## src/rtl/chunk_adder_pkg.sv

```systemverilog
// chunk_adder_pkg: shared FSM state enum and default WIDTH/CHUNK constants
package chunk_adder_pkg;
  localparam int WIDTH_DEF = 16;
  localparam int CHUNK_DEF = 4;
  typedef enum logic [1:0] {IDLE = 2'd0, RUN = 2'd1, DONE = 2'd2} state_t;
endpackage

```

## src/rtl/chunk_adder_if.sv

```systemverilog
// chunk_adder_if: request (start/sub/carry_in/a/b) and response (ready/done/result/carry_out/overflow/zero) bundle
interface chunk_adder_if import chunk_adder_pkg::*; #(parameter int WIDTH = WIDTH_DEF);
  logic start, sub, carry_in, ready, done, carry_out, overflow, zero;
  logic [WIDTH-1:0] a, b, result;
  modport master(output start, sub, carry_in, a, b, input ready, done, result, carry_out, overflow, zero);
  modport slave(input start, sub, carry_in, a, b, output ready, done, result, carry_out, overflow, zero);
endinterface

```

## src/rtl/chunk_slice.sv

```systemverilog
// chunk_slice: CHUNK-bit ripple adder; ports a, b, ci in; s, co (carry out), cm (carry into MSB) out
module chunk_slice #(parameter int CHUNK = 4) (
  input  logic [CHUNK-1:0] a,
  input  logic [CHUNK-1:0] b,
  input  logic             ci,
  output logic [CHUNK-1:0] s,
  output logic             co,
  output logic             cm
);
  logic c;
  always_comb begin
    s = '0;
    c = ci;
    cm = 1'b0;
    for (int i = 0; i < CHUNK; i++) begin
      cm = c;
      s[i] = a[i] ^ b[i] ^ c;
      c = (a[i] & b[i]) | (c & (a[i] ^ b[i]));
    end
    co = c;
  end
endmodule

```

## src/rtl/chunk_adder.sv

```systemverilog
// chunk_adder: multi-cycle add/sub, CHUNK bits per clock; ports clock, resetn (sync active-low), bus (chunk_adder_if.slave)
module chunk_adder import chunk_adder_pkg::*; #(
  parameter int WIDTH = WIDTH_DEF,
  parameter int CHUNK = CHUNK_DEF
) (
  input logic clock,
  input logic resetn,
  chunk_adder_if.slave bus
);
  localparam int N = WIDTH / CHUNK;
  localparam int IW = N > 1 ? $clog2(N) : 1;
  localparam logic [IW-1:0] LAST = IW'(N - 1);
  state_t state;
  logic [IW-1:0] idx;
  logic [WIDTH-1:0] a_q, b_q, work, work_n;
  logic [CHUNK-1:0] s_sum;
  logic cy, s_co, s_cm;
  chunk_slice #(.CHUNK(CHUNK)) u_slice (
    .a(a_q[idx*CHUNK +: CHUNK]),
    .b(b_q[idx*CHUNK +: CHUNK]),
    .ci(cy),
    .s(s_sum),
    .co(s_co),
    .cm(s_cm)
  );
  always_comb begin
    work_n = work;
    work_n[idx*CHUNK +: CHUNK] = s_sum;
  end
  assign bus.ready = state == IDLE;
  assign bus.done = state == DONE;
  always_ff @(posedge clock) begin
    if (!resetn) begin
      state <= IDLE;
      idx <= '0;
      cy <= 1'b0;
      bus.result <= '0;
      bus.carry_out <= 1'b0;
      bus.overflow <= 1'b0;
      bus.zero <= 1'b0;
    end else begin
      case (state)
        IDLE: if (bus.start) begin
          a_q <= bus.a;
          b_q <= bus.sub ? ~bus.b : bus.b;
          cy <= bus.sub | bus.carry_in;
          idx <= '0;
          state <= RUN;
        end
        RUN: begin
          work <= work_n;
          cy <= s_co;
          idx <= idx + 1'b1;
          if (idx == LAST) begin
            state <= DONE;
            bus.result <= work_n;
            bus.carry_out <= s_co;
            bus.overflow <= s_co ^ s_cm;
            bus.zero <= work_n == '0;
          end
        end
        default: state <= IDLE;
      endcase
    end
  end
endmodule

```

## src/flat_wrapper.sv

```systemverilog
// flat-port wrapper written by rule: the top's interface ports become plain ports
module chunk_adder_flat import chunk_adder_pkg::*;
#(
  parameter int WIDTH = WIDTH_DEF,
  parameter int CHUNK = CHUNK_DEF
)
  (clock, resetn, bus_start, bus_sub, bus_carry_in, bus_a, bus_b, bus_ready, bus_done, bus_result, bus_carry_out, bus_overflow, bus_zero);
  chunk_adder_if #(.WIDTH(WIDTH)) bus_i ();
  input logic clock;
  input logic resetn;
  input wire logic [$bits(bus_i.start)-1:0] bus_start;
  input wire logic [$bits(bus_i.sub)-1:0] bus_sub;
  input wire logic [$bits(bus_i.carry_in)-1:0] bus_carry_in;
  input wire logic [$bits(bus_i.a)-1:0] bus_a;
  input wire logic [$bits(bus_i.b)-1:0] bus_b;
  output wire logic [$bits(bus_i.ready)-1:0] bus_ready;
  output wire logic [$bits(bus_i.done)-1:0] bus_done;
  output wire logic [$bits(bus_i.result)-1:0] bus_result;
  output wire logic [$bits(bus_i.carry_out)-1:0] bus_carry_out;
  output wire logic [$bits(bus_i.overflow)-1:0] bus_overflow;
  output wire logic [$bits(bus_i.zero)-1:0] bus_zero;
  assign bus_i.start = bus_start;
  assign bus_i.sub = bus_sub;
  assign bus_i.carry_in = bus_carry_in;
  assign bus_i.a = bus_a;
  assign bus_i.b = bus_b;
  assign bus_ready = bus_i.ready;
  assign bus_done = bus_i.done;
  assign bus_result = bus_i.result;
  assign bus_carry_out = bus_i.carry_out;
  assign bus_overflow = bus_i.overflow;
  assign bus_zero = bus_i.zero;
  chunk_adder #(.WIDTH(WIDTH), .CHUNK(CHUNK)) u_core (.clock(clock), .resetn(resetn), .bus(bus_i));
endmodule
```

## config.mk

```make
export PLATFORM = ihp-sg13g2
export DESIGN_NAME = chunk_adder_flat
export DESIGN_NICKNAME = d
export VERILOG_FILES = /design/src/rtl/chunk_adder_pkg.sv /design/src/rtl/chunk_adder_if.sv /design/src/rtl/chunk_slice.sv /design/src/rtl/chunk_adder.sv /design/src/flat_wrapper.sv
export SDC_FILE = /design/constraint.sdc
export NUM_CORES = 1
export LEC_CHECK = 0
export BUFFER_PORTS_ARGS = -buffer_cell sg13g2_buf_4
export CAP_MARGIN = 40
export CORE_UTILIZATION = 53
export CTS_CLUSTER_SIZE = 8
export DETAILED_ROUTE_END_ITERATION = 8
export PLACE_DENSITY = 0.79
export SLEW_MARGIN = 10
export SYNTH_ARGS = -nofsm -noshare
export SYNTH_HDL_FRONTEND = slang
export SYNTH_SLANG_ARGS = --single-unit
```

## constraint.sdc

```tcl
create_clock -name clock -period 2.3 [get_ports clock]
set_clock_uncertainty 0.15 [all_clocks]
set_input_delay 0.46 -clock clock [delete_from_list [all_inputs] [get_ports clock]]
set_output_delay 0.46 -clock clock [all_outputs]
set_load 0.02 [all_outputs]
```

==> flow_summary.yaml, run 1 <==
clocking:
  cts_root_buf: "buf_4"
  postCtsHoldBufs: 0
  clock_latency_ps: 330
  cts_buffers: 17
  cts_setup_buffers: 0
  cts_tree: "done"
  cts_resized: 0
  path_clk_slew_ps: 30
  clockBufferDepth: 2
  clock_sinks: 69
  h-tree-depth: 4
critical_path:
  rrSetupSlack_ps: 290
  cp.required_ps: 2350
  worstPathArrival_ps: 2060
  start_kind: "flop"
  cp_slowest_stage_delay_ps: 400
  path_class: "reg -> reg"
  crit_slowest_cell: "dfrbpq_1"
  path_max_fanout: 8
  worstSetupEndpointType: "flop"
  crit_family: "compound AO/OA/AOI/OAI gates"
  worstPathCellList: "buf_1 -> mux4_1 -> o21ai_1 -> inv_1 -> a21oi_1 -> nor3_1 -> o21ai_1 -> a221oi_1"
  path_buf_inv: 2
  crit_path_frequent_cell: "o21ai_1"
job:
  maxCapViolCount: 0
placement:
  dp_slack_ps: 307.0
  io_buffers: 57
  gp_congestion: 0.5198
  dp.cells: 474
  hpwl_um: 8945
timing:
  fin_ws_ps: 287.9
  slew_headroom_pct: 83.20
  hold_slack_ps: 155.2
  tns_ps: 0
  period_minus_slack_ps: 2012
  fmax_ghz: 0.4970
  finalHoldViolations: 0
  tightest_slew_ps: 421.1
  min_period_over_period_pct: 87.48
  slew_violations: 0
  drv_fanout: 1
  rsz0062_at_grt: "false"
  setup_viol: 0
finish:
  antenna_cells: 0
  nNetsFinal: 530
  layout_common_cells: "dfrbpq_1 (69), tiehi (69), buf_4 (58)"
  drive_above_1_share_pct: 14.94
  layout.cells.non_filler: 502
  fillCellCount: 527
  syn2layout_area_growth_pct: 26.97
drt:
  ant_nets: 0
  wl_metal4_um: 467
  drt-total-wl_um: 11560
  metal2Wirelength_um: 6481
  vias: 2849
  post_drt_wl_per_cell_um: 23.04
  vias_per_cell: 5.675
  drt-initial-drc-count: 188
  route.detailed.drc: 0
  dr.pass1.iters: 4
  wl_metal3_um: 4538
die:
  die-area_um2: 21200
  die_h_um: 145.6
  start_util_pct: 55.74
  tap-cell-count: 0
  rows: 28
  ioPinCount: 58
  die_x_um: 145.6
  core_area_um2: 11630
yosys:
  yosys_warnings: 1
  synth_area_um2: 6485
  synth_ff_type: "dfrbpq_1"
  synthCells: 344
  ys_seq_area_share_pct: 52.13
  ys_ff_latch: 69
  yosys.area.top_type: "dfrbpq_1"
  postSynthAreaPerCell_um2: 18.85
  ys_types: 30
  yosys-top-cells-area: "dfrbpq_1 (52%), mux2_1 (8.7%), a21oi_1 (6.3%), xnor2_1 (5.4%), mux4_1 (4.7%)"
  yosysTopAreaCellShare_pct: 52.13
global_routing:
  grtUsageTotal_pct: 7.814
  antenna_found_initial: 0
  grt_max_degree: 17
  grt_overflow_total: 0
  grt_pass1_wl_um: 18580
  grt_pass1_vias: 2917
power_and_ir_drop:
  leakagePower_nw: 268.2
  power.total_w: 0.003446
  power_density_nw_per_um2: 418.5
  ir_worst_vdd_v: 0.006462
status:
  status: "finished, violations left"
  failed_checks: "fanout limit"
worst_hold_path:
  hold_path.class: "reg -> reg"
-- through the flow --
stage	utilization, %	cell area, um2
after floorplan	-	6978
after global placement	66.89	7782
after detailed placement	66.89	7782
after CTS	70.77	8234
after global routing	70.77	8234
final	70.77	8234
-- worst paths after layout --
path | start | cells after the start | endpoint
max | u_core.idx[0] | 8 | u_core.cy
min | u_core.b_q[2] | 2 | u_core.b_q[2]
max reg2reg | u_core.idx[0] | 8 | u_core.cy
min reg2reg | u_core.b_q[2] | 2 | u_core.b_q[2]
-- power breakdown --
part | switching, W | internal (W)
combinational | 0.000323 | 0.000279
clock | 0.000338 | 0.000538
sequential | 0.000100 | 0.00187
-- cells in the mapped netlist, types with 8 or more instances --
master,number
dfrbpq_1,69
o21ai_1,33
a21oi_1,45
nand2_1,25
inv_1,10
buf_1,17
nor3_1,17
xnor2_1,24
mux4_1,8
mux2_1,31
nor2_1,28
-- kinds of logic (layout without fill, tap and decap cells) --
| family | count (synthesis) | count (layout) | synth area share (%) |
|---|---|---|---|
| other | 1 | 69 | 0.1119 |
| buffers and inverters | 30 | 120 | 4.029 |
| XOR/XNOR | 25 | 25 | 5.596 |
| AND/OR/NAND/NOR | 97 | 97 | 12.81 |
| multiplexers | 39 | 39 | 13.37 |
| AO/OA/AOI/OAI | 83 | 83 | 11.95 |
| flip-flops | 69 | 69 | 52.13 |
-- per-layer routing --
metal | track usage [%] | up-vias | part of all wire, %
Metal1 | - | 1512 | -
Metal2 | 21.39 | 1244 | 56
Metal3 | 11.14 | 86 | 39
Metal4 | 0.02171 | 7 | 4.0
Metal5 | 0 | - | 0.67
-- flip-flops by register name (all words and copies together) (netlist names) --
register / cells
u_core.bus.zero: 1
u_core.cy: 1
u_core.idx: 2
u_core.a_q: 16
u_core.bus.carry_out: 1
u_core.work: 13
u_core.bus.overflow: 1
u_core.b_q: 16
u_core.bus.result: 16
u_core.state: 2
-- tightest hold or removal path: stages, from the launching register on --
cell and delay [ps]:
dfrbpq_1 180, nor2_1 60, a21oi_1 30
-- layout make-up --
type                       count  area [um2]  share of cell area [%]
tie                           69       500.8                   6.082
sequential                    69        3380                   41.05
clock inverter                11       59.88                  0.7272
multi-input combinational    244        2836                   34.44
timing repair buffer          82        1011                   12.27
clock buffer                  17       391.9                   4.760
inverter                      10       54.43                  0.6611
(Power assumes the default switching activity.)
==> run 2: changes to the inputs <==
- CORE_UTILIZATION: 53 -> 40
- PLACE_DENSITY: 0.79 -> 0.63
- clock period: 2.3 -> 1.9 ns (I/O delays scaled with it)
==> run 2 against run 1 <==
Effect of this change:
- the flow still finishes with violations (fanout limit)
- count of clock-buffer cells in the layout unchanged
- setup slack lost 160 ps
- worst hold slack worse by 73 ps
- clock power rose by 21%
- largest power group unchanged
==> flow_summary.yaml, run 2 (synthesis gave the netlist of run 1 again) <==
status:
  status: "finished, violations left"
  failed_checks: "fanout limit"
drt:
  post_drt_wl_per_cell_um: 22.97
  ant_nets: 0
  drt-total-wl_um: 11620
  route.detailed.drc: 0
  dr.pass1.iters: 4
  vias_per_cell: 5.557
  vias: 2812
  drt-initial-drc-count: 104
finish:
  postLayoutCellArea_um2: 8303
  layout_common_cells: "dfrbpq_1 (69), tiehi (69), buf_4 (58)"
  antenna_cells: 0
  drive_above_1_share_pct: 15.42
  fillCellCount: 876
  nNetsFinal: 534
  reg.largest.list: "u_core.a_q x16, u_core.b_q x16, u_core.bus.result x16"
  syn2layout_area_growth_pct: 28.04
timing:
  fmax_ghz: 0.5658
  tns_ps: 0
  hold_slack_ps: 81.88
  tightest_slew_ps: 363.4
  setup_viol: 0
  min_period_over_period_pct: 93.02
  drv_fanout: 1
  slew_violations: 0
  period_minus_slack_ps: 1767
  finalHoldViolations: 0
  slew_headroom_pct: 85.51
clocking:
  h-tree-depth: 4
  cts_buffers: 17
  cts_setup_buffers: 0
  clock_latency_ps: 340
  cts_tree: "done"
  clockBufferDepth: 2
  path_clk_slew_ps: 40
  cts_resized: 0
  postCtsHoldBufs: 0
  clock_sinks: 69
  cts_root_buf: "buf_4"
die:
  core_area_um2: 15810
  die_x_um: 162.3
  ioPinCount: 58
  tap-cell-count: 0
  die_h_um: 162.3
  die-area_um2: 26350
  start_util_pct: 41.02
  rows: 33
critical_path:
  crit_slowest_cell: "mux4_1"
  path_max_fanout: 7
  rrSetupSlack_ps: 130
  crit_family: "simple AND/OR/NAND/NOR gates"
  path_class: "reg -> reg"
  worstPathCellList: "buf_8 -> mux4_1 -> a21oi_1 -> or3_1 -> nand2_1 -> xnor2_1 -> nand2_1 -> a21oi_1"
  worstSetupEndpointType: "flop"
  cp_slowest_stage_delay_ps: 260
  start_kind: "flop"
  cp.required_ps: 1960
  path_buf_inv: 1
  worstPathArrival_ps: 1820
global_routing:
  grt_pass1_vias: 3003
  antenna_found_initial: 0
  grt_pass1_wl_um: 18660
  grtUsageTotal_pct: 6.280
  grt_overflow_total: 0
  grt_max_degree: 17
power_and_ir_drop:
  ir_worst_vdd_v: 0.01252
  leakagePower_nw: 520.1
  power_density_nw_per_um2: 503.4
placement:
  placed_area_um2: 7844
  hpwl_um: 9271
  io_buffers: 57
  gp_congestion: 0.5070
job:
  maxCapViolCount: 0
worst_hold_path:
  hold_path.class: "in -> reg"
run 2: cell types whose count changed in the layout (fill, tap and decap cells not counted), sizes merged:
cell	delta
buf	+4
run 2: per-layer routing:
layer,wire length (um),track usage (%),part of all wire (%),vias to the layer above
Metal1,-,-,-,1528
Metal4,312,0.06901,2.7,0
Metal2,6492,16.30,56,1218
Metal5,0,0,0,-
Metal3,4818,9.533,41,66
run 2: worst register-to-register path: stages (launching register included):
cell,delay (ps)
dfrbpq_1,230
buf_8,130
mux4_1,260
a21oi_1,160
or3_1,180
nand2_1,140
xnor2_1,230
nand2_1,90
a21oi_1,70
run 2: final timing paths:
path,end,depth (start not counted),from
worst max-delay path,u_core.bus.result[14],8,u_core.idx[0]
worst min-delay path,u_core.a_q[11],2,bus_a[11]
worst max register to register,u_core.bus.result[14],8,u_core.idx[0]
worst min register to register,u_core.bus.result[6],2,u_core.bus.result[6]
run 2: where the power goes:
part / switching, W / internal (W) / total (W)
combinational: 0.000384 / 0.000346 / 0.000731
clock: 0.000413 / 0.000651 / 0.00106
sequential: 0.000123 / 0.00226 / 0.00238
total: 0.000920 / 0.00326 / 0.00418
run 2: layout make-up:
class	count	area, um2	area share (%)
Multi-Input combinational cell	244	2843	34.24
Clock buffer	17	391.9	4.720
Sequential cell	69	3380	40.71
Tie cell	69	500.8	6.031
Clock inverter	11	59.88	0.7212
Inverter	10	54.43	0.6556
Timing Repair Buffer	86	1072	12.92
run 2: per-stage QoR:
stage / power (W) / cells / util [%] / setup WS, ps
6_report: 0.004180 / 506 / 52.53 / 132.6
3_5_place_dp: 0.003128 / 478 / 49.62 / 152.0
5_1_grt: 0.004383 / 506 / 52.53 / -5.443
3_3_place_gp: 0.003116 / 478 / 49.62 / 198.6
4_1_cts: 0.004203 / 506 / 52.48 / 136.4
2_1_floorplan: 0.002901 / 412 / - / 272.6
==> run 3: changes to the inputs <==
- MAX_ROUTING_LAYER: not set -> Metal4
==> run 3 against run 2 <==
Effect of this change:
- the flow still finishes with violations (fanout limit)
- combinational power hardly changed
- sequential cell count stayed put
- sequential share of layout area stayed put
- routed wire length is 0.15% higher
- count of clock-buffer cells in the layout stayed put
- global-route usage is 2.4 points higher
- highest routed layer unchanged
- critical path depth stayed put
- critical endpoint unchanged
- register-to-register slack hardly changed
==> flow_summary.yaml, run 3 (synthesis gave the netlist of run 1 again) <==
timing:
  min_period_over_period_pct: 93.23
  setup_viol: 0
  tns_ps: 0
  tightest_slew_ps: 373.4
  fin_ws_ps: 128.6
  period_minus_slack_ps: 1771
  slew_headroom_pct: 85.11
  finalHoldViolations: 0
  fmax_ghz: 0.5645
  slew_violations: 0
  drv_fanout: 1
drt:
  vias_per_cell: 5.547
  drt-initial-drc-count: 116
  vias: 2807
  drt-total-wl_um: 11640
  route.detailed.drc: 0
  post_drt_wl_per_cell_um: 23.00
  dr.pass1.iters: 4
  ant_nets: 0
critical_path:
  reg2reg_from: "u_core.idx[0]"
  path_class: "reg -> reg"
  rrSetupSlack_ps: 130
  startpoint: "u_core.idx[0]"
  worstPathArrival_ps: 1830
  r2r_end: "u_core.bus.result[14]"
  worstSetupEndpointType: "flop"
  start_kind: "flop"
  r2r_cells: 8
  path_max_fanout: 7
  crit_end: "u_core.bus.result[14]"
  cp.required_ps: 1960
clocking:
  cts_root_buf: "buf_4"
  postCtsHoldBufs: 0
  path_clk_slew_ps: 40
  cts_tree: "done"
  cts_buffers: 17
  h-tree-depth: 4
  clockBufferDepth: 2
  clock_latency_ps: 340
  cts_setup_buffers: 0
  clock_sinks: 69
  cts_resized: 0
placement:
  hpwl_um: 9271
  gp_congestion: 0.6287
  io_buffers: 57
  dp_slack_ps: 152.0
global_routing:
  grt_pass1_wl_um: 18710
  grt_pass1_vias: 3008
  grt_overflow_total: 0
  use_metal3_pct: 9.520
  grt.busiest_layer: "Metal2"
  grtUsagemetal2_pct: 16.36
  grtUsagemetal4_pct: 0.06901
  antenna_found_initial: 0
  grtUsageTotal_pct: 8.727
  grt_max_degree: 17
finish:
  multi_input_area_um2: 2843
  layout_common_cells: "dfrbpq_1 (69), tiehi (69), buf_4 (58)"
  syn2layout_area_growth_pct: 28.04
  antenna_cells: 0
  final-seq-area_um2: 3380
  nNetsFinal: 534
  reg.largest.list: "u_core.a_q x16, u_core.b_q x16, u_core.bus.result x16"
  fillCellCount: 876
  drive_above_1_share_pct: 15.42
die:
  die_x_um: 162.3
  core_area_um2: 15810
  ioPinCount: 58
  die-area_um2: 26350
  start_util_pct: 41.02
  rows: 33
  die_h_um: 162.3
  tap-cell-count: 0
power_and_ir_drop:
  power.total_w: 0.004184
  power_density_nw_per_um2: 504.0
  ir_worst_vdd_v: 0.01240
  leakagePower_nw: 520.1
worst_hold_path:
  hold_path.class: "in -> reg"
status:
  status: "finished, violations left"
  failed_checks: "fanout limit"
job:
  maxCapViolCount: 0
run 3: cell counts in the layout (fill, tap and decap cells not counted):
Identical to the previous run, type by type.
run 3: critical path, stage by stage (launching register included):
cell and delay (ps):
dfrbpq_1 230, buf_8 130, mux4_1 260, a21oi_1 160
or3_1 180, nand2_1 140, xnor2_1 230, nand2_1 90
a21oi_1 70
run 3: worst min path at each step:
stage / from / to / slack (ps) / depth (start not counted)
2_1_floorplan: u_core.b_q[4] / u_core.b_q[4] / 130 / 2
3_3_place_gp: u_core.bus.result[3] / u_core.bus.result[3] / 150 / 2
3_5_place_dp: u_core.bus.result[1] / u_core.bus.result[1] / 150 / 2
4_1_cts: bus_a[11] / u_core.a_q[11] / 70 / 2
5_1_grt: bus_a[11] / u_core.a_q[11] / 60 / 2
6_report: bus_a[11] / u_core.a_q[11] / 80 / 2
run 3: layout make-up:
| type | instances | area share [%] |
|---|---|---|
| clock buffer | 17 | 4.720 |
| tie | 69 | 6.031 |
| timing repair buffer | 86 | 12.92 |
| sequential | 69 | 40.71 |
| multi-input combinational | 244 | 34.24 |
| inverter | 10 | 0.6556 |
| clock inverter | 11 | 0.7212 |
run 3: per-stage QoR:
step,std cells,area (um2),hold slack (ps),util (%)
6_report,506,8303,82.10,52.53
4_1_cts,506,8295,72.05,52.48
3_3_place_gp,478,7844,146.5,49.62
2_1_floorplan,412,6978,131.0,-
5_1_grt,506,8303,55.62,52.53
3_5_place_dp,478,7844,152.5,49.62
run 3: power by group:
group	internal (W)	total, W	switching, W
registers	0.00226	0.00239	0.000125
logic	0.000346	0.000732	0.000386
clock network	0.000651	0.00107	0.000415
total	0.00326	0.00418	0.000925
run 3: per-layer routing:
| layer | wire, um | vias to the layer above |
|---|---|---|
| Metal1 | - | 1527 |
| Metal4 | 171 | 0 |
| Metal5 | 0 | - |
| Metal2 | 6594 | 1227 |
| Metal3 | 4874 | 53 |
